Note: the PDK is modified. The flow below ran on ASAP7 with modified .lib files, in which the cells' delays, pin capacitances and power were randomly rescaled. The results are therefore not those of the original ASAP7. The other PDK files (.lef, .gds, wire RC) are unchanged.

===== src/rtl/video_serializer_p.sv =====
// Pixel/attribute serializer: queues (pixel, attribute) byte pairs and shifts one pixel per PIX_EN as registered RGBI.
// Latency 1 CLK from PIX_EN; FIFO push-while-full drops the pair (FIFO_OVF), pop-on-empty shows black (UNDERRUN).
module video_serializer_p #(
  parameter int FIFO_DEPTH = 2,
  parameter int FLASH_DIV  = 16
) (
  input  logic       CLK,
  input  logic       RST,
  input  logic       PIX_EN,
  input  logic [7:0] D,
  input  logic       LD_PIX,
  input  logic       LD_ATTR,
  input  logic       ACTIVE,
  input  logic       BLANK,
  input  logic [2:0] BORDER,
  input  logic       FRAME,
  input  logic       MODE,
  input  logic       SYNC_IN,
  output logic       R,
  output logic       G,
  output logic       B,
  output logic       I,
  output logic       SYNC,
  output logic       FIFO_OVF,
  output logic       UNDERRUN
);

  localparam int PTR = $clog2(FIFO_DEPTH);
  localparam logic [PTR:0] DEPTH_C = (PTR+1)'(FIFO_DEPTH);

  logic [15:0]    mem [FIFO_DEPTH];
  logic [PTR-1:0] wr_ptr, rd_ptr;
  logic [PTR:0]   count;

  logic [7:0] pix_hold, attr_hold;
  logic       have_pix, have_attr;
  logic       push_req;
  logic [15:0] push_dat;

  logic [2:0] cnt;
  logic [7:0] pw, aw;
  logic       mw;
  logic [7:0] fcnt;
  logic       flash_ph;

  logic        full, empty, run, pop_req, pop, do_push;
  logic [15:0] head;
  logic [7:0]  cur_p, cur_a;
  logic        cur_m;
  logic        zx_bit;
  logic [2:0]  zx_col;
  logic [3:0]  nib, igrb_nxt;

  // The pair is complete on the strobe that supplies the missing byte.
  always_comb begin
    push_req = 1'b0;
    push_dat = {pix_hold, attr_hold};
    if (LD_PIX && LD_ATTR) begin
      push_req = 1'b1;
      push_dat = {D, D};
    end else if (LD_PIX && have_attr) begin
      push_req = 1'b1;
      push_dat = {D, attr_hold};
    end else if (LD_ATTR && have_pix) begin
      push_req = 1'b1;
      push_dat = {pix_hold, D};
    end
  end

  assign full    = (count == DEPTH_C);
  assign empty   = (count == '0);
  assign run     = PIX_EN && ACTIVE && !BLANK;
  assign pop_req = run && (cnt == 3'd0);
  assign pop     = pop_req && !empty;
  assign do_push = push_req && (!full || pop);
  assign head    = mem[rd_ptr];

  always_comb begin
    cur_p = pw;
    cur_a = aw;
    cur_m = mw;
    if (pop_req) begin
      cur_p = empty ? 8'h00 : head[15:8];
      cur_a = empty ? 8'h00 : head[7:0];
      cur_m = MODE;
    end
    zx_bit = cur_p[3'd7 - cnt] ^ (cur_a[7] & flash_ph);
    zx_col = zx_bit ? cur_a[2:0] : cur_a[5:3];
    case (cnt[2:1])
      2'd0:    nib = cur_p[7:4];
      2'd1:    nib = cur_p[3:0];
      2'd2:    nib = cur_a[7:4];
      default: nib = cur_a[3:0];
    endcase
    if (BLANK)        igrb_nxt = 4'h0;
    else if (!ACTIVE) igrb_nxt = {1'b0, BORDER};
    else if (cur_m)   igrb_nxt = nib;
    else              igrb_nxt = {cur_a[6], zx_col};
  end

  always_ff @(posedge CLK) begin
    if (do_push) mem[wr_ptr] <= push_dat;
  end

  always_ff @(posedge CLK) begin
    if (RST) begin
      wr_ptr    <= '0;
      rd_ptr    <= '0;
      count     <= '0;
      pix_hold  <= 8'h00;
      attr_hold <= 8'h00;
      have_pix  <= 1'b0;
      have_attr <= 1'b0;
      cnt       <= 3'd0;
      pw        <= 8'h00;
      aw        <= 8'h00;
      mw        <= 1'b0;
      fcnt      <= 8'h00;
      flash_ph  <= 1'b0;
      {I, G, R, B} <= 4'h0;
      SYNC      <= 1'b0;
      FIFO_OVF  <= 1'b0;
      UNDERRUN  <= 1'b0;
    end else begin
      if (push_req) begin
        have_pix  <= 1'b0;
        have_attr <= 1'b0;
      end else if (LD_PIX) begin
        pix_hold <= D;
        have_pix <= 1'b1;
      end else if (LD_ATTR) begin
        attr_hold <= D;
        have_attr <= 1'b1;
      end

      if (do_push) wr_ptr <= wr_ptr + 1'b1;
      if (pop)     rd_ptr <= rd_ptr + 1'b1;
      case ({do_push, pop})
        2'b10:   count <= count + 1'b1;
        2'b01:   count <= count - 1'b1;
        default: count <= count;
      endcase
      if (push_req && !do_push) FIFO_OVF <= 1'b1;
      if (pop_req && empty)     UNDERRUN <= 1'b1;

      if (PIX_EN) begin
        {I, G, R, B} <= igrb_nxt;
        SYNC         <= SYNC_IN;
        if (run) begin
          cnt <= cnt + 3'd1;
          if (pop_req) begin
            pw <= cur_p;
            aw <= cur_a;
            mw <= cur_m;
          end
        end else begin
          cnt <= 3'd0;
        end
      end

      if (FRAME) begin
        if (fcnt == 8'(FLASH_DIV - 1)) begin
          fcnt     <= 8'h00;
          flash_ph <= ~flash_ph;
        end else begin
          fcnt <= fcnt + 8'h01;
        end
      end
    end
  end

endmodule


===== config.mk =====
export PLATFORM = asap7
export DESIGN_NAME = video_serializer_p
export DESIGN_NICKNAME = d
export VERILOG_FILES = /design/src/rtl/video_serializer_p.sv
export SDC_FILE = /design/constraint.sdc
export NUM_CORES = 1
export LEC_CHECK = 0
export BUFFER_PORTS_ARGS = -buffer_cell BUFx2_ASAP7_75t_R
export CORE_UTILIZATION = 40
export CORNER = TC
export DETAILED_ROUTE_END_ITERATION = 6
export PLACE_DENSITY = 0.54
export SLEW_MARGIN = 10
export SYNTH_ARGS = -nofsm -noshare
export SYNTH_HDL_FRONTEND = slang
export SYNTH_SLANG_ARGS = --single-unit
export TC_NLDM_LIB_FILES = /design/modified/asap7sc7p5t_AO_RVT_TT_nldm_211120.lib /design/modified/asap7sc7p5t_INVBUF_RVT_TT_nldm_220122.lib /design/modified/asap7sc7p5t_OA_RVT_TT_nldm_211120.lib /design/modified/asap7sc7p5t_SIMPLE_RVT_TT_nldm_211120.lib /design/modified/asap7sc7p5t_SEQ_RVT_TT_nldm_220123.lib
export TNS_END_PERCENT = 100

===== constraint.sdc =====
# times in ps, capacitances in fF
create_clock -name CLK -period 680 [get_ports CLK]
set_input_delay 102 -clock CLK [delete_from_list [all_inputs] [get_ports CLK]]
set_output_delay 102 -clock CLK [all_outputs]
set_load 2 [all_outputs]

===== asap7_excerpts/config.mk =====
# Excerpt of asap7/config.mk
# A value set with ?= is a default, which the design's own settings replace.
export DONT_USE_CELLS          = *x1p*_ASAP7* *xp*_ASAP7*
export DONT_USE_CELLS          += SDF* ICG*
export MIN_ROUTING_LAYER       ?= M2
export MIN_CLK_ROUTING_LAYER   ?= M4
export MAX_ROUTING_LAYER       ?= M7

===== asap7_excerpts/tech.lef =====
# Excerpt of asap7/lef/asap7_tech_1x_201209.lef
LAYER M2
  TYPE ROUTING ;
  DIRECTION HORIZONTAL ;
  WIDTH 0.018 ;
  PITCH 0.045 0.036 ;
END M2
LAYER M3
  TYPE ROUTING ;
  DIRECTION VERTICAL ;
  PITCH 0.036 ;
  WIDTH 0.018 ;
END M3
LAYER M4
  TYPE ROUTING ;
  DIRECTION HORIZONTAL ;
  PITCH 0.048 ;
  WIDTH 0.024 ;
END M4
LAYER M5
  TYPE ROUTING ;
  DIRECTION VERTICAL ;
  PITCH 0.048 ;
  WIDTH 0.024 ;
END M5
LAYER M6
  TYPE ROUTING ;
  DIRECTION HORIZONTAL ;
  PITCH 0.064 ;
  WIDTH 0.032 ;
END M6
LAYER M7
  TYPE ROUTING ;
  DIRECTION VERTICAL ;
  PITCH 0.064 ;
  WIDTH 0.032 ;
  TYPE ROUTING ;
  DIRECTION VERTICAL ;
END M7
# Excerpt of asap7/lef/asap7sc7p5t_28_R_1x_220121a.lef
SITE asap7sc7p5t
  CLASS CORE ;
  SIZE 0.054 BY 0.270 ;
END asap7sc7p5t

===== asap7_excerpts/setRC.tcl =====
# Excerpt of asap7/setRC.tcl
# Resistance in kohm and capacitance in fF, per um of wire. Final timing uses extracted values instead.
set_layer_rc -layer M2 -resistance 4.62311E-02 -capacitance 1.84542E-01
set_layer_rc -layer M3 -resistance 3.63251E-02 -capacitance 1.53955E-01
set_layer_rc -layer M4 -resistance 2.03083E-02 -capacitance 1.89434E-01
set_layer_rc -layer M5 -resistance 1.93005E-02 -capacitance 1.71593E-01
set_layer_rc -layer M6 -resistance 1.18619E-02 -capacitance 1.76146E-01
set_layer_rc -layer M7 -resistance 1.25311E-02 -capacitance 1.47030E-01
set_wire_rc -signal -resistance 3.23151E-02 -capacitance 1.73323E-01
set_wire_rc -clock -resistance 5.13971E-02 -capacitance 1.44549E-01

===== asap7_excerpts/modified/cells.lib =====
/* modified .lib (not the original values) */
/* Excerpt of the modified library that the flow read. Cells: for some kinds of gate, the type with
   the most total area after synthesis of run 1. Some cells of the worst setup path after layout of
   run 1 are included. Some of that path's arcs have their delay table, with only the index points
   near the path's slews and loads. Of an arc's conditions, only those that set its delay on the
   path are kept. Further tables are examples, with their first few index points only. Units and
   nominal conditions, the same in each file, are given once. Everything else is left out. */
/* /design/modified/asap7sc7p5t_AO_RVT_TT_nldm_211120.lib (modified) */
library (asap7sc7p5t_AO_RVT_TT_nldm_211120) {
  delay_model : table_lookup;
  capacitive_load_unit (1,ff);
  leakage_power_unit : "1pW";
  time_unit : "1ps";
  voltage_unit : "1V";
  nom_voltage : 0.7;
  lu_table_template (delay_template_7x7_x1) {
    variable_1 : input_net_transition;
    variable_2 : total_output_net_capacitance;
  }
  power_lut_template (power_template_7x7_x1) {
    variable_1 : input_transition_time;
    variable_2 : total_output_net_capacitance;
  }
  cell (AO21x1_ASAP7_75t_R) {
    area : 0.08748;
    leakage_power () {
      value : 57.0265;
    }
    pin (Y) {
      direction : output;
      function : "(A1 * A2) + (B)";
      timing () {
        related_pin : "B";
        timing_sense : positive_unate;
        timing_type : combinational;
        when : "(!A1 * A2)";
        cell_fall (delay_template_7x7_x1) {
          index_1 ("10, 20, 40");
          index_2 ("0.72, 1.44, 2.88");
          values ( \
            "25.8083, 29.3786, 35.5369", \
            "28.8024, 32.3489, 38.5173", \
            "33.8618, 37.5279, 43.7966" \
          );
        }
      }
      internal_power () {
        related_pin : "B";
        when : "(!A1 * !A2)";
        rise_power (power_template_7x7_x1) {
          index_1 ("5, 10");
          index_2 ("0.72, 1.44, 2.88");
          values ( \
            "0.136447, 0.14192, 0.146401", \
            "0.130831, 0.135995, 0.14064" \
          );
        }
      }
    }
    pin (A1) {
      direction : input;
      capacitance : 0.711712;
      rise_capacitance : 0.711712;
      fall_capacitance : 0.700773;
    }
    pin (A2) {
      direction : input;
      capacitance : 0.729626;
      rise_capacitance : 0.729626;
      fall_capacitance : 0.729101;
    }
    pin (B) {
      direction : input;
      capacitance : 0.730543;
      rise_capacitance : 0.722573;
      fall_capacitance : 0.730543;
    }
  }
}
/* /design/modified/asap7sc7p5t_INVBUF_RVT_TT_nldm_220122.lib (modified) */
library (asap7sc7p5t_INVBUF_RVT_TT_nldm_211120) {
  lu_table_template (delay_template_7x7_x1) {
    variable_1 : input_net_transition;
    variable_2 : total_output_net_capacitance;
  }
  cell (BUFx2_ASAP7_75t_R) {
    area : 0.0729;
    leakage_power () {
      value : 79.1271;
    }
    pin (Y) {
      direction : output;
      function : "A";
      timing () {
        related_pin : "A";
        timing_sense : positive_unate;
        timing_type : combinational;
        cell_rise (delay_template_7x7_x1) {
          index_1 ("5, 10, 20");
          index_2 ("1.44, 2.88, 5.76");
          values ( \
            "12.8543, 15.371, 19.9061", \
            "14.2036, 16.6675, 21.2857", \
            "16.6558, 19.1363, 23.6513" \
          );
        }
      }
    }
    pin (A) {
      direction : input;
      capacitance : 0.603735;
      rise_capacitance : 0.603735;
      fall_capacitance : 0.60368;
    }
  }
  cell (INVx1_ASAP7_75t_R) {
    area : 0.04374;
    leakage_power () {
      value : 19.4403;
    }
    pin (Y) {
      direction : output;
      function : "!A";
      timing () {
        related_pin : "A";
        timing_sense : negative_unate;
        timing_type : combinational;
        cell_rise (delay_template_7x7_x1) {
          index_1 ("5, 10, 20");
          index_2 ("0.72, 1.44, 2.88");
          values ( \
            "6.07829, 8.6603, 13.7064", \
            "7.65544, 10.222, 15.2354", \
            "10.202, 13.4364, 18.6248" \
          );
        }
      }
    }
    pin (A) {
      direction : input;
      capacitance : 0.855501;
      rise_capacitance : 0.855501;
      fall_capacitance : 0.855113;
    }
  }
}
/* /design/modified/asap7sc7p5t_OA_RVT_TT_nldm_211120.lib (modified) */
library (asap7sc7p5t_OA_RVT_TT_nldm_211120) {
  lu_table_template (delay_template_7x7_x1) {
    variable_1 : input_net_transition;
    variable_2 : total_output_net_capacitance;
  }
  cell (OA211x2_ASAP7_75t_R) {
    area : 0.11664;
    leakage_power () {
      value : 131.51;
    }
    pin (Y) {
      direction : output;
      function : "(A1 * B * C) + (A2 * B * C)";
      timing () {
        related_pin : "A1";
        timing_sense : positive_unate;
        timing_type : combinational;
        cell_rise (delay_template_7x7_x1) {
          index_1 ("5, 10");
          index_2 ("1.44, 2.88");
          values ( \
            "23.1838, 26.8734", \
            "24.4255, 28.1197" \
          );
        }
      }
    }
    pin (A1) {
      direction : input;
      capacitance : 0.580829;
      rise_capacitance : 0.574916;
      fall_capacitance : 0.580829;
    }
    pin (A2) {
      direction : input;
      capacitance : 0.615121;
      rise_capacitance : 0.614815;
      fall_capacitance : 0.615121;
    }
    pin (B) {
      direction : input;
      capacitance : 0.468636;
      rise_capacitance : 0.468636;
      fall_capacitance : 0.461183;
    }
    pin (C) {
      direction : input;
      capacitance : 0.4813;
      rise_capacitance : 0.4813;
      fall_capacitance : 0.471069;
    }
  }
}
/* /design/modified/asap7sc7p5t_SIMPLE_RVT_TT_nldm_211120.lib (modified) */
library (asap7sc7p5t_SIMPLE_RVT_TT_nldm_211120) {
  lu_table_template (delay_template_7x7_x1) {
    variable_1 : input_net_transition;
    variable_2 : total_output_net_capacitance;
  }
  power_lut_template (power_template_7x7_x1) {
    variable_1 : input_transition_time;
    variable_2 : total_output_net_capacitance;
  }
  cell (AND3x1_ASAP7_75t_R) {
    area : 0.08748;
    leakage_power () {
      value : 81.6156;
    }
    pin (Y) {
      direction : output;
      function : "(A * B * C)";
      timing () {
        related_pin : "C";
        timing_sense : positive_unate;
        timing_type : combinational;
        cell_rise (delay_template_7x7_x1) {
          index_1 ("20, 40, 80, 160, 320");
          index_2 ("0.72, 1.44, 2.88, 5.76, 11.52, 23.04, 46.08");
          values ( \
            "17.7043, 20.2424, 24.6254, 32.6548, 48.2017, 79.0969, 140.789", \
            "19.6776, 22.278, 26.7268, 34.7951, 50.3594, 81.2525, 142.946", \
            "22.6999, 25.3548, 29.8863, 38.119, 53.7352, 84.6484, 146.352", \
            "26.9811, 29.7748, 34.4247, 42.6722, 58.3724, 89.4186, 151.216", \
            "32.7186, 35.7886, 40.7352, 49.2346, 65.0302, 96.0922, 157.942" \
          );
        }
      }
    }
    pin (A) {
      direction : input;
      capacitance : 0.684116;
      rise_capacitance : 0.683358;
      fall_capacitance : 0.684116;
    }
    pin (B) {
      direction : input;
      capacitance : 0.641497;
      rise_capacitance : 0.641497;
      fall_capacitance : 0.627677;
    }
    pin (C) {
      direction : input;
      capacitance : 0.640656;
      rise_capacitance : 0.640656;
      fall_capacitance : 0.625561;
    }
  }
  cell (AND4x1_ASAP7_75t_R) {
    area : 0.10206;
    pin (Y) {
      direction : output;
      function : "(A * B * C * D)";
      timing () {
        related_pin : "D";
        timing_sense : positive_unate;
        timing_type : combinational;
        cell_rise (delay_template_7x7_x1) {
          index_1 ("10, 20");
          index_2 ("5.76, 11.52, 23.04, 46.08");
          values ( \
            "36.6679, 52.3918, 83.3585, 145.122", \
            "37.7147, 53.4512, 84.4186, 146.182" \
          );
        }
      }
    }
    pin (A) {
      direction : input;
      capacitance : 0.689759;
      rise_capacitance : 0.688417;
      fall_capacitance : 0.689759;
    }
    pin (B) {
      direction : input;
      capacitance : 0.640924;
      rise_capacitance : 0.640924;
      fall_capacitance : 0.627756;
    }
    pin (C) {
      direction : input;
      capacitance : 0.637193;
      rise_capacitance : 0.637193;
      fall_capacitance : 0.621864;
    }
    pin (D) {
      direction : input;
      capacitance : 0.658624;
      rise_capacitance : 0.658624;
      fall_capacitance : 0.64357;
    }
  }
  cell (NAND2x1_ASAP7_75t_R) {
    area : 0.08748;
    leakage_power () {
      value : 40.1436;
    }
    pin (Y) {
      direction : output;
      function : "(!A) + (!B)";
      timing () {
        related_pin : "A";
        timing_sense : negative_unate;
        timing_type : combinational;
        cell_rise (delay_template_7x7_x1) {
          index_1 ("5, 10");
          index_2 ("0.72, 1.44, 2.88");
          values ( \
            "11.311, 14.542, 20.8439", \
            "13.1808, 16.5179, 22.7987" \
          );
        }
      }
    }
    pin (A) {
      direction : input;
      capacitance : 1.20802;
      rise_capacitance : 1.20802;
      fall_capacitance : 1.16384;
    }
    pin (B) {
      direction : input;
      capacitance : 1.2082;
      rise_capacitance : 1.20639;
      fall_capacitance : 1.2082;
    }
  }
  cell (NOR2x1_ASAP7_75t_R) {
    area : 0.08748;
    leakage_power () {
      value : 58.2646;
    }
    pin (Y) {
      direction : output;
      function : "(!A * !B)";
      timing () {
        related_pin : "B";
        timing_sense : negative_unate;
        timing_type : combinational;
        cell_fall (delay_template_7x7_x1) {
          index_1 ("160, 320");
          index_2 ("0.72, 1.44");
          values ( \
            "23.1987, 29.9722", \
            "31.2745, 40.4925" \
          );
        }
      }
      internal_power () {
        related_pin : "B";
        rise_power (power_template_7x7_x1) {
          index_1 ("5, 10, 20");
          index_2 ("0.72, 1.44, 2.88");
          values ( \
            "0.369491, 0.376733, 0.381936", \
            "0.357777, 0.368919, 0.37201", \
            "0.349734, 0.355671, 0.362268" \
          );
        }
      }
    }
    pin (A) {
      direction : input;
      capacitance : 1.33181;
      rise_capacitance : 1.28178;
      fall_capacitance : 1.33181;
    }
    pin (B) {
      direction : input;
      capacitance : 1.35285;
      rise_capacitance : 1.35285;
      fall_capacitance : 1.34956;
    }
  }
  cell (OR3x1_ASAP7_75t_R) {
    area : 0.08748;
    leakage_power () {
      value : 43.4661;
    }
    pin (Y) {
      direction : output;
      function : "(A) + (B) + (C)";
      timing () {
        related_pin : "C";
        timing_sense : positive_unate;
        timing_type : combinational;
        cell_rise (delay_template_7x7_x1) {
          index_1 ("40, 80, 160");
          index_2 ("2.88, 5.76");
          values ( \
            "25.5088, 34.495", \
            "30.1641, 39.2957", \
            "36.4545, 45.4024" \
          );
        }
      }
    }
    pin (A) {
      direction : input;
      capacitance : 0.751216;
      rise_capacitance : 0.751216;
      fall_capacitance : 0.748553;
    }
    pin (B) {
      direction : input;
      capacitance : 0.702389;
      rise_capacitance : 0.688014;
      fall_capacitance : 0.702389;
    }
    pin (C) {
      direction : input;
      capacitance : 0.702752;
      rise_capacitance : 0.687036;
      fall_capacitance : 0.702752;
    }
  }
  cell (XNOR2x2_ASAP7_75t_R) {
    area : 0.16038;
    leakage_power () {
      value : 113.538;
    }
    pin (Y) {
      direction : output;
      function : "(A * B) + (!A * !B)";
      timing () {
        related_pin : "A";
        timing_sense : positive_unate;
        timing_type : combinational;
        when : "B";
        cell_rise (delay_template_7x7_x1) {
          index_1 ("5, 10");
          index_2 ("1.44, 2.88, 5.76");
          values ( \
            "18.0987, 21.1532, 26.3985", \
            "19.053, 22.107, 27.3535" \
          );
        }
      }
    }
    pin (A) {
      direction : input;
      capacitance : 1.0991;
      rise_capacitance : 1.09428;
      fall_capacitance : 1.0991;
    }
    pin (B) {
      direction : input;
      capacitance : 1.06259;
      rise_capacitance : 1.06259;
      fall_capacitance : 0.94442;
    }
  }
}
/* /design/modified/asap7sc7p5t_SEQ_RVT_TT_nldm_220123.lib (modified) */
library (asap7sc7p5t_SEQ_RVT_TT_nldm_220123) {
  lu_table_template (delay_template_7x7) {
    variable_1 : input_net_transition;
    variable_2 : total_output_net_capacitance;
  }
  power_lut_template (passive_power_template_7x1) {
    variable_1 : input_transition_time;
  }
  cell (DFFHQNx1_ASAP7_75t_R) {
    area : 0.2916;
    leakage_power () {
      value : 183.79;
    }
    pin (QN) {
      direction : output;
      function : "IQN";
      timing () {
        related_pin : "CLK";
        timing_sense : non_unate;
        timing_type : rising_edge;
        cell_rise (delay_template_7x7) {
          index_1 ("20, 40");
          index_2 ("11.52, 23.04");
          values ( \
            "96.5466, 139.916", \
            "101.694, 145.048" \
          );
        }
      }
    }
    pin (CLK) {
      direction : input;
      capacitance : 0.68362;
      rise_capacitance : 0.683232;
      fall_capacitance : 0.68362;
      internal_power () {
        when : "(!D * !QN)";
        fall_power (passive_power_template_7x1) {
          index_1 ("5, 10, 20");
          values ( \
            "1.00995, 1.00391, 0.993531" \
          );
        }
      }
    }
    pin (D) {
      direction : input;
      capacitance : 0.804704;
      rise_capacitance : 0.804704;
      fall_capacitance : 0.800217;
    }
    ff (IQN,IQNN) {
      clocked_on : "CLK";
      next_state : "!D";
    }
  }
}

The following results are with the modified .lib, not the original.
After elaboration in Yosys (flattened, before gate mapping)
Memories as Yosys holds them, arrays and structs flattened. A register that Yosys moved wholly into a read port is not among the register bits.
Cells that the tools add are included.
Cells by class
  equal/unequal tests: 6
  bitwise logic cells: 5
  order comparisons: 1
  reductions and logical operators: 25
  add/subtract/negate cells: 7
  multiplexer cells: 25
Operators with widths (number)
  $mux 8: 6
  $mux 16: 2
  $mux 4: 3
  $pmux 4 s3: 1
  $logic_and 1x1->1: 10
  $mux 1: 9
  $add 8x1->8 const B: 1
  $eq 8x4->1 const B: 1
  $eq 2x2->1 const B: 3
  $mux 3: 2
  $reduce_and 2->1: 3
  $reduce_and 3->1: 2
  $eq 2x1->1 const B: 2
  $logic_not 1->1: 4
  $logic_not 2->1: 2
  $lt 3x4->1 const B: 1
  $pmux 2 s2: 1
  $add 3x1->3 const B: 1
  $bmux 1 s3: 1
  $logic_not 3->1: 1
  $not 1->1: 3
  $sub 3x3->3 const A: 1
  $add 1x1->1 const B: 2
  $add 2x1->2 const B: 1
  6 further kinds: 6
Word-level totals
  output and inout port bits: 7
  flip-flop bits (word level): 58
  bits in writable memories: 32
  memories kept: 1
  input bits: 21
Memory list
  mem: depth 2, width 16, read ports 1, clocked after memory_dff 1, write ports 1, RTL line 31  | logic [15:0] mem [FIFO_DEPTH];

Depth between registers and ports, before layout
Gate-level depths: netlist of run 1.
  word-level depth: 11
  gate-level depth with buffers: 11
  depth with buffers taken out: 8

Worst setup path after synthesis of run 1
OpenSTA, ideal clock, no wires.
  path type: input port to flip-flop
  from: input PIX_EN
  to: register B
  required time: 674.7 ps
  library setup time: 5.3 ps
  path slack: 343.4 ps
  stages on the path: 9
  arrival time: 331.3 ps
  cells stage by stage: BUFx6f -> INVx2 -> OR5x2 -> AO21x2 -> OR3x1 -> OR5x1 -> OA21x2 -> AND4x1 -> OA21x2
Between the ends
  word-level cells in the longest chain between the ends: 11
  elaborated cells on any way between the ends: 15
RTL lines
  start, declared: RTL line 9  | input logic PIX_EN,
  $logic_and 1x1->1 (2 in series): RTL line 72  | assign run = PIX_EN && ACTIVE && !BLANK;
  $logic_and 1x1->1: RTL line 73  | assign pop_req = run && (cnt == 3'd0);
  $mux 8: RTL line 82  | if (pop_req) begin
  $bmux 1 s3: RTL line 87  | zx_bit = cur_p[3'd7 - cnt] ^ (cur_a[7] & flash_ph);
  $mux 1 (not written as such): RTL line 87
  $xor 1x1->1: RTL line 87
  $mux 3: RTL line 88  | zx_col = zx_bit ? cur_a[2:0] : cur_a[5:3];
  $mux 4: RTL line 97  | else if (cur_m) igrb_nxt = nib;
  $mux 4: RTL line 96  | else if (!ACTIVE) igrb_nxt = {1'b0, BORDER};
  $mux 4: RTL line 95  | if (BLANK) igrb_nxt = 4'h0;
  end signal, assigned: RTL line 147  | {I, G, R, B} <= igrb_nxt;
  end, declared: RTL line 21  | output logic B,
Several ways; a longest one is shown, not always the timed one. The select of a mux whose other input is x is not followed.
A chain may end at the register's enable or synchronous reset.

Worst setup path in the final report of run 1
  from: register cnt[1]
  to: memory mem[1][0]
Between the ends
  word-level cells in the longest chain between the ends: 7
RTL lines
  start, declared: RTL line 40  | logic [2:0] cnt;
  start signal, assigned: RTL line 150  | cnt <= cnt + 3'd1;
  $logic_not 3->1: RTL line 73
  $logic_and 1x1->1: RTL line 73
  $logic_and 1x1->1: RTL line 74  | assign pop = pop_req && !empty;
  $logic_or 1x1->1: RTL line 75  | assign do_push = push_req && (!full || pop);
  $logic_and 1x1->1: RTL line 75
  $mux 1: RTL line 102  | if (do_push) mem[wr_ptr] <= push_dat;
  $mux 1 (not written as such): RTL line 102
  end, declared: RTL line 31
No other way between the ends.

Use of the excerpt's cells after synthesis of run 1
Instances and area
  DFFHQNx1: number 91, area of all instances 26.536 µm²
  NOR2x1: number 63, area of all instances 5.511 µm²
  AO21x1: number 58, area of all instances 5.074 µm²
  NAND2x1: number 55, area of all instances 4.811 µm²
  OA211x2: number 37, area of all instances 4.316 µm²
  OR3x1: number 24, area of all instances 2.100 µm²
  BUFx2: number 28, area of all instances 2.041 µm²
  INVx1: number 44, area of all instances 1.925 µm²
  AND3x1: number 21, area of all instances 1.837 µm²
  AND4x1: number 7, area of all instances 0.714 µm²
  XNOR2x2: number 3, area of all instances 0.481 µm²
  types not in the excerpt (20): number 103, area of all instances 11.154 µm²
  total: number 534, area of all instances 66.499 µm²

Worst setup path after layout of run 1, arc by arc
Extracted parasitics: loads include the wires, and delays are computed at the effective capacitance, not at the whole load.
Launch
  path type: flip-flop to flip-flop
  clock arrival at the launching flip-flop: 50.3 ps
Arc by arc
  DFFHQNx1: pins CLK to QN, edge in and out rise to rise, wire delay to the input 0.0 ps, slew at the input 25.0 ps, load 14.92 fF, arc delay 108.6 ps, output arrival 158.9 ps
  AND3x1: pins C to Y, edge in and out rise to rise, wire delay to the input 2.6 ps, slew at the input 138.8 ps, load 1.51 fF, arc delay 28.8 ps, output arrival 190.3 ps
  AND4x1: pins D to Y, edge in and out rise to rise, wire delay to the input 0.1 ps, slew at the input 14.6 ps, load 14.46 fF, arc delay 59.0 ps, output arrival 249.4 ps
  OR3x1: pins C to Y, edge in and out rise to rise, wire delay to the input 2.6 ps, slew at the input 95.8 ps, load 3.67 fF, arc delay 33.7 ps, output arrival 285.7 ps
  AND3x1: pins C to Y, edge in and out rise to rise, wire delay to the input 0.3 ps, slew at the input 29.2 ps, load 38.34 fF, arc delay 111.2 ps, output arrival 397.2 ps
  NOR2x1: pins B to Y, edge in and out rise to fall, wire delay to the input 22.0 ps, slew at the input 258.9 ps, load 0.89 fF, arc delay 30.1 ps, output arrival 449.4 ps
  AO21x1: pins B to Y, edge in and out fall to fall, wire delay to the input 0.1 ps, slew at the input 36.3 ps, load 0.88 fF, arc delay 33.7 ps, output arrival 483.2 ps
End of the path
  arrival time: 483.3 ps
  required time: 725.7 ps
  path slack: 242.5 ps

The following results are with the modified .lib, not the original.
==> results of run 1 <==
[area by class of cell]
class / count / share of cell area
inverter: 46 / 0.02872
sequential: 91 / 0.3734
clock inverter: 2 / 0.002257
tap: 94 / 0.03857
timing repair buffer: 30 / 0.03139
clock buffer: 13 / 0.03262
multi-input combinational: 362 / 0.4930
[synth_stat cells]
| cell type | instances |
|---|---|
| INVx2 | 2 |
| BUFx3 | 3 |
| AO21x2 | 1 |
| AOI21x1 | 3 |
| XNOR2x2 | 3 |
| AND4x2 | 1 |
| OAI21x1 | 10 |
| AND2x2 | 13 |
| AND4x1 | 7 |
| AND5x1 | 1 |
| OA211x2 | 37 |
| OR5x2 | 1 |
| BUFx6f | 4 |
| OR4x1 | 1 |
| OR2x2 | 10 |
| XOR2x2 | 2 |
| DFFHQNx1 | 91 |
| NOR2x1 | 63 |
| OA21x2 | 38 |
| OA31x2 | 2 |
| NOR3x1 | 2 |
| NAND2x2 | 1 |
| INVx1 | 44 |
| BUFx2 | 28 |
| AO21x1 | 58 |
| OR3x1 | 24 |
| AOI211x1 | 1 |
| AO32x1 | 3 |
| AND3x1 | 21 |
| NAND2x1 | 55 |
| OR5x1 | 4 |
[stage by stage]
step | area, um2 | setup WS, ps
2_1_floorplan | 66.50 | 343.4
3_3_place_gp | 68.58 | 203.8
3_5_place_dp | 68.58 | 196.8
4_1_cts | 71.06 | 248.8
5_1_grt | 71.06 | 230.1
6_report | 71.06 | 242.5
[critical path, cell delays in order (launching register included)]
cell      delay, ps
DFFHQNx1        109
AND3x1           29
AND4x1           59
OR3x1            34
AND3x1          111
NOR2x1           30
AO21x1           34
[kinds of logic after synthesis]
| group | after synthesis | share of synthesized area |
|---|---|---|
| AND/OR/NAND/NOR | 204 | 0.2765 |
| AO/OA/AOI/OAI | 153 | 0.2383 |
| flip-flops | 91 | 0.3990 |
| buffers and inverters | 81 | 0.07411 |
| XOR/XNOR | 5 | 0.01206 |
[per-layer routing]
metal	global-route usage	vias up
M1	-	1817
M4	0.01498	22
M3	0.1215	126
M7	0	-
M2	0.1589	2284
M6	0	0
M5	0.02091	0
[report_power, final]
part | total [W] | switching (W) | internal, W
sequential | 0.000365 | 0.0000227 | 0.000342
combinational | 0.000113 | 0.0000445 | 0.0000689
clock | 0.000156 | 0.0000710 | 0.0000850
total | 0.000634 | 0.000138 | 0.000496
[state kept, by name (all words and copies together) (netlist names), 2 cells and up, named ones only]
| name | flops |
|---|---|
| mem | 32 |
| attr_hold | 8 |
| aw | 8 |
| fcnt | 8 |
| pix_hold | 8 |
| pw | 8 |
| cnt | 3 |
| count | 2 |
[layout by cell type, fill, tap and decap left out, types with 10 or more instances in the layout]
master / netlist / routed
OAI21x1: 10 / 10
OA211x2: 37 / 37
AND2x2: 13 / 13
NAND2x1: 55 / 55
OR3x1: 24 / 24
AO21x1: 58 / 58
NOR2x1: 63 / 63
OR2x2: 10 / 10
BUFx2: 28 / 27
INVx1: 44 / 44
AND3x1: 21 / 21
OA21x2: 38 / 38
DFFHQNx1: 91 / 91
[worst paths after layout]
check | start | end | slack [ps] | cells after the start
worst max register to register | cnt[1] | mem[1][0] | 242 | 6
worst min-delay path | fcnt[1] | fcnt[1] | 60 | 2
worst min register to register | fcnt[1] | fcnt[1] | 60 | 2
worst max-delay path | cnt[1] | mem[1][0] | 242 | 6
==> qor.txt, run 1 <==
status: finished clean
area of the multi-input gates: 35.04 um2
Max Cap Viol: 0
Startpoint Class: flip-flop
maximum vdd drop: 2.014 mV
Slew HR: 0.1906
CP arrival: 483 ps
Pre-Repair DR Iteration Count: 4
I/O Buffers: 27
layout overhead on the synthesized area: 6.863%
Crit. End Element: flip-flop
DR WL M4: 59 um
Tcrit/Tclk final: 0.6434
Final Slew Violations: 0
Syn Nets: 555
Site Rows: 47
final setup fails: 0
FF/Latch Area: 26.54 um2
# diodes: 0
total gr overflow: 0
Setup TNS: 0 ps
vias: 4249
Post-Syn Area per Cell: 0.1245 um2
Die Height: 14.89 um
WL M3: 520 um
critical-path maximum fanout: 33
area of the core: 163.1 um2
clk buf depth: 2
worst skew pair latency: 51 ps
minimum clock period: 437.5 ps
Fill cells: 846
Synth cell types: 31
length of routed wiring on M2: 531 um
#FFs+latches synth: 91
Mapped Area: 66.50 um2
PwrDens: 8923 mW/mm2
dpl hpwl: 808.8 um
Synth top area share: 0.3990
gpl congestion: 0.5338
Starting Density: 0.4077
Overall Global Routing Usage: 0.06481
Cells after Synth: 534
HP Class: reg2reg
Root Buffer: BUFx4
total power: 0.0006341 W
DRT Wirelength: 1.134 mm
post-cts resize count: 0
Least-Margin Pin Slew: 259.0 ps
H-Tree Level Count: 3
DR DRC count: 0
post-CTS setup buffers: 0
initial DRC count: 73
WHS: 59.94 ps
first-pass GRT wire length: 1.888 mm
post-route ant nets: 0
Reg clk slew, reported paths: 25 ps
TritonCTS clock tree: done
Final #Nets: 561
Fmax: 2286 MHz
die area: 221.8 um2
WP data required: 726 ps
top post-synthesis cells by area: DFFHQNx1 40%, NOR2x1 8.3%, AO21x1 7.6%
routed vias/inst: 6.660
Max Clock Skew: 3.715 ps
LEAKAGE: 42.88 nW
YS warnings: 1
die outline width: 14.89 um
fin util: 0.4357
max layer used: M5
Cells after DPL: 623
share of layout cells above drive strength 1: 0.2868
CTS Buf Count: 9
vias in the first global route: 3928
cell taking the most area after synthesis: DFFHQNx1
WL/cell: 1.777 um
sequential-to-total area share from yosys stat: 0.3990
Fin. Hold Viols: 0
cts-stage hold buffer count: 0
CP Class: reg2reg
largest net degree at the start of global routing: 34
RSZ-0062 raised after global routing: no
number of clock sinks: 91
post-route non-filler standard cell count: 638
# IOs: 28
(Power assumes the default switching activity.)
==> run 2: changes to the inputs <==
--- a/config.mk
+++ b/config.mk
@@ -9,7 +9,7 @@
 export CORE_UTILIZATION = 40
 export CORNER = TC
 export DETAILED_ROUTE_END_ITERATION = 6
-export PLACE_DENSITY = 0.54
+export PLACE_DENSITY = 0.56
 export SLEW_MARGIN = 10
 export SYNTH_ARGS = -nofsm -noshare
 export SYNTH_HDL_FRONTEND = slang
==> constraint.sdc (replaced) <==
# times in ps, capacitances in fF
create_clock -name CLK -period 370 [get_ports CLK]
set_input_delay 55.5 -clock CLK [delete_from_list [all_inputs] [get_ports CLK]]
set_output_delay 55.5 -clock CLK [all_outputs]
set_load 2 [all_outputs]
The following results are with the modified .lib, not the original.
==> run 2 against run 1 <==
Against the previous run:
- clock power grew 67%
- critical path depth increased by 2
- sequential cell count unchanged
- final area grew 1.9%
- critical endpoint is now R
- largest power group unchanged
==> qor.txt, run 2 (synthesis gave the netlist of run 1 again) <==
status: finished clean
PwrDens: 15820 mW/mm2
# diodes: 0
Comb pwr share: 0.189
Sw Pwr: 0.0002567 W
Fin. Hold Viols: 0
Reg with most FFs: mem
Reg clk slew, reported paths: 25 ps
dpl hpwl: 838.8 um
RSZ-0062 raised after global routing: no
worst skew pair latency: 51 ps
post-cts resize count: 0
Setup TNS: 0 ps
max reg flops: 32
Crit. End Element: flip-flop
Startpoint Class: flip-flop
LEAKAGE: 44.36 nW
initial DRC count: 88
post-route ant nets: 0
minimum clock period: 335.4 ps
CP arrival: 376 ps
Die Height: 14.89 um
number of clock sinks: 91
Max Cap Viol: 0
area of the core: 163.1 um2
clk buf depth: 2
most frequent cells in the layout: 91 x DFFHQNx1, 63 x NOR2x1, 58 x AO21x1
final setup fails: 0
I/O Buffers: 27
Overall Global Routing Usage: 0.06580
Site Rows: 47
Fmax: 2982 MHz
Net Sw Frac: 0.2241
Worst Setup Slack, final: 34.60 ps
gpl congestion: 0.5271
DR DRC count: 0
Final #Nets: 577
total gr overflow: 0
Clock power frac: 0.228
HP Class: in2reg
TritonCTS clock tree: done
WL/cell: 1.771 um
vias in the first global route: 4053
Pre-Repair DR Iteration Count: 4
CTS Buf Count: 9
cts-stage hold buffer count: 0
DRT Wirelength: 1.160 mm
H-Tree Level Count: 3
Slew HR: 0.5991
Max Clock Skew: 3.686 ps
Flop pwr share: 0.583
CP Class: reg2reg
first-pass GRT wire length: 1.906 mm
Starting Density: 0.4077
Tcrit/Tclk final: 0.9065
routed vias/inst: 6.711
WP data required: 410 ps
post-CTS setup buffers: 0
Worst Hold Depth: 3
vias: 4396
critical-path maximum fanout: 11
commonest non-fill, non-tap cell in the layout: DFFHQNx1
Root Buffer: BUFx4
Place WS: 36.81 ps
Final Slew Violations: 0
largest net degree at the start of global routing: 34
die area: 221.8 um2
maximum vdd drop: 3.530 mV
die outline width: 14.89 um
r2r worst-path depth: 8
# IOs: 28
share of layout cells above drive strength 1: 0.3084
layout overhead on the synthesized area: 8.902%
Power Internal: 0.0008888 W
Least-Margin Pin Slew: 128.3 ps
==> run 2: cell types whose count changed in the layout (fill, tap and decap cells not counted), sizes merged <==
cell	delta
BUF	+16
INV	+1
==> run 2: worst max-delay path, stage by stage, from the launching register on <==
cell and delay [ps]:
DFFHQNx1 77, AND3x1 24, AND4x1 52, NOR2x1 28
OA31x2 33, NOR3x1 30, AO21x1 28, AO21x1 22
AND4x2 24
==> run 2: layout make-up <==
| class | count | area, um2 |
|---|---|---|
| clock buffers | 13 | 1.968 |
| clock inverters | 3 | 0.2333 |
| fillers | 869 | 90.67 |
| inverters | 46 | 2.041 |
| multi-input cells | 362 | 35.04 |
| flip-flops and latches | 91 | 26.54 |
| well taps | 94 | 2.741 |
| repair buffers | 46 | 3.864 |
==> run 2: worst paths after layout <==
kind                 from        end  slack, ps
setup / recovery   cnt[1]          R         35
hold / removal    LD_ATTR  have_attr         20
setup reg to reg   cnt[1]          R         35
hold reg to reg   fcnt[3]    fcnt[3]         60
==> run 2: through the flow <==
step / total power [W] / util / std cells / hold slack (ps) / cell area [um2]
finish: 0.001145 / 0.4440 / 655 / 19.64 / 72.42
detailed placement: 0.0009072 / 0.4305 / 639 / 60.12 / 70.22
global placement: 0.0009058 / 0.4305 / 639 / 59.09 / 70.22
global route: 0.001169 / 0.4440 / 655 / 16.66 / 72.42
CTS: 0.001150 / 0.4440 / 655 / 17.34 / 72.42
floorplan: 0.0008864 / - / 534 / 58.03 / 66.50
==> run 2: power groups by stage <==
| stage | sequential, W | combinational, W | clock (W) |
|---|---|---|---|
| floorplan | 0.000688 | 0.000198 | 0 |
| global placement | 0.000691 | 0.000215 | 0 |
| detailed placement | 0.000691 | 0.000216 | 0 |
| CTS | 0.000669 | 0.000217 | 0.000265 |
| global route | 0.000671 | 0.000225 | 0.000273 |
| finish | 0.000668 | 0.000216 | 0.000261 |
==> run 2: metal layers <==
metal | GRT usage | routed length, um
M2 | 0.1609 | 545
M3 | 0.1220 | 533
M4 | 0.01604 | 56
M5 | 0.02256 | 25
M6 | 0 | 0
M7 | 0 | 0
==> run 3: changes to the inputs <==
==> constraint.sdc (replaced) <==
# times in ps, capacitances in fF
create_clock -name CLK -period 370 [get_ports CLK]
set_input_delay 18.5 -clock CLK [delete_from_list [all_inputs] [get_ports CLK]]
set_output_delay 18.5 -clock CLK [all_outputs]
set_load 0.5 [all_outputs]
The following results are with the modified .lib, not the original.
==> run 3 against run 2 <==
Against the previous run:
- global-route usage shrank 0.083 points
- sequential share of layout area down 0.47 points
- clock power decreased by 5%
- combinational power hardly changed
- clock skew is 0.58 ps higher
- final area grew 1.3%
- register-to-register slack improved by 5 ps
- first-iteration DRC count is 5.7% lower
- clock-buffer cell count down 2
- worst hold slack worse by 17 ps
- largest power group unchanged
- highest routed layer unchanged
==> qor.txt, run 3 (synthesis gave the netlist of run 1 again) <==
worst skew pair latency: 53 ps
CP Class: reg2reg
H-Tree Level Count: 3
Fill cells: 855
Max Cap Viol: 0
Die Height: 14.89 um
Max Clock Skew: 4.262 ps
clk buf depth: 2
CP arrival: 374 ps
# diodes: 0
Tcrit/Tclk final: 0.8940
# IOs: 28
layout overhead on the synthesized area: 10.31%
minimum clock period: 330.8 ps
Root Buffer: BUFx4
die outline width: 14.89 um
I/O Buffers: 27
Reg with most FFs: mem
Crit. End Element: flip-flop
gpl congestion: 0.5290
Setup TNS: 0 ps
Least-Margin Pin Slew: 125.3 ps
WL/cell: 1.724 um
max reg flops: 32
commonest non-fill, non-tap cell in the layout: DFFHQNx1
share of layout cells above drive strength 1: 0.3264
Fin. Hold Viols: 0
status: finished clean
post-route ant nets: 0
Slew HR: 0.6084
beginning of the worst hold path: PIX_EN
r2r endpoint: R
first-pass GRT wire length: 1.899 mm
area of the core: 163.1 um2
initial DRC count: 83
post-cts resize count: 0
Pre-Repair DR Iteration Count: 4
largest net degree at the start of global routing: 34
vias: 4433
post-CTS setup buffers: 0
Final Slew Violations: 0
r2r worst-path depth: 8
DRT Wirelength: 1.155 mm
final setup fails: 0
Reg2Reg Setup Slack: 39 ps
DR DRC count: 0
critical-path maximum fanout: 13
Reg clk slew, reported paths: 26 ps
most frequent cell on the critical path: AO21x1
WP data required: 414 ps
PwrDens: 15460 mW/mm2
RSZ-0062 raised after global routing: no
cts-stage hold buffer count: 15
total gr overflow: 0
RR Startpoint: cnt[1]
worst-path cell chain: AND3x1, AND4x1, NOR2x1, OA31x2, NOR3x1, AO21x1, AO21x1, AND4x2
Site Rows: 47
number of clock sinks: 91
HP Class: in2reg
Overall Global Routing Usage: 0.06496
vias in the first global route: 4041
LEAKAGE: 44.76 nW
post-route non-filler standard cell count: 670
die area: 221.8 um2
Final #Nets: 592
TritonCTS clock tree: done
Starting Density: 0.4077
Hold EP: cnt[0]
Cells after DPL: 638
CP peak stage delay: 68 ps
most frequent cells in the layout: 91 x DFFHQNx1, 63 x NOR2x1, 58 x AO21x1
dpl hpwl: 819.6 um
CTS Buf Count: 9
Worst Hold Depth: 3
Fmax: 3023 MHz
routed vias/inst: 6.616
Startpoint Class: flip-flop
maximum vdd drop: 4.593 mV
slowest CP cell: DFFHQNx1
==> run 3: cell count changes in the layout (fill, tap and decap cells not counted), sizes merged <==
| cell | previous run | this run |
|---|---|---|
| BUF | 59 | 72 |
| INV | 49 | 51 |
==> run 3: per-stage QoR <==
step                      utilization  setup WS, ps  power [W]  hold WS, ps  instance area [um2]
final                          0.4498         39.20   0.001134        2.348                73.35
after global routing           0.4498         32.50   0.001158       0.9070                73.35
after CTS                      0.4493         38.17   0.001139       0.8625                73.28
after detailed placement       0.4304         35.40  0.0009059        41.25                70.19
after global placement         0.4304         41.53  0.0009049        40.02                70.19
after floorplan                     -         63.97  0.0008859        24.16                66.50
==> run 3: metal layers <==
layer	part of all wire	routed length, um	global-route usage	vias up
M7	0	0	0	-
M6	0	0	0	0
M5	0.013	15	0.01284	0
M4	0.054	62	0.02433	14
M3	0.47	538	0.1253	151
M2	0.47	538	0.1535	2388
M1	-	-	-	1880
==> run 3: how the worst max path moves through the flow <==
stage          to  slack [ps]  startpoint  depth (start not counted)
2_1_floorplan   B          64      cnt[1]                          8
3_3_place_gp    R          42      cnt[1]                          8
3_5_place_dp    R          35      cnt[1]                          8
4_1_cts         R          38      cnt[1]                          8
5_1_grt         R          33      cnt[1]                          8
6_report        R          39      cnt[1]                          8
==> run 3: final cells by class <==
class                      count  area (um2)  share of cell area
clock inverter                 5      0.4374            0.005963
inverter                      46       2.041             0.02783
clock buffer                  11       1.560             0.02127
sequential                    91       26.54              0.3618
multi-input combinational    362       35.04              0.4776
timing repair buffer          61       5.001             0.06818
tap                           94       2.741             0.03737
==> run 3: critical path: cells and delay by family, from the launching register on <==
family / cells / cell delay, ps
AND/OR/NAND/NOR: 5 / 165
AO/OA/AOI/OAI: 3 / 83
flip-flops: 1 / 68
==> run 3: where the power goes <==
part / internal [W] / switching [W] / total [W]
logic: 0.000133 / 0.0000856 / 0.000218
clock network: 0.000109 / 0.000138 / 0.000247
registers: 0.000628 / 0.0000397 / 0.000668
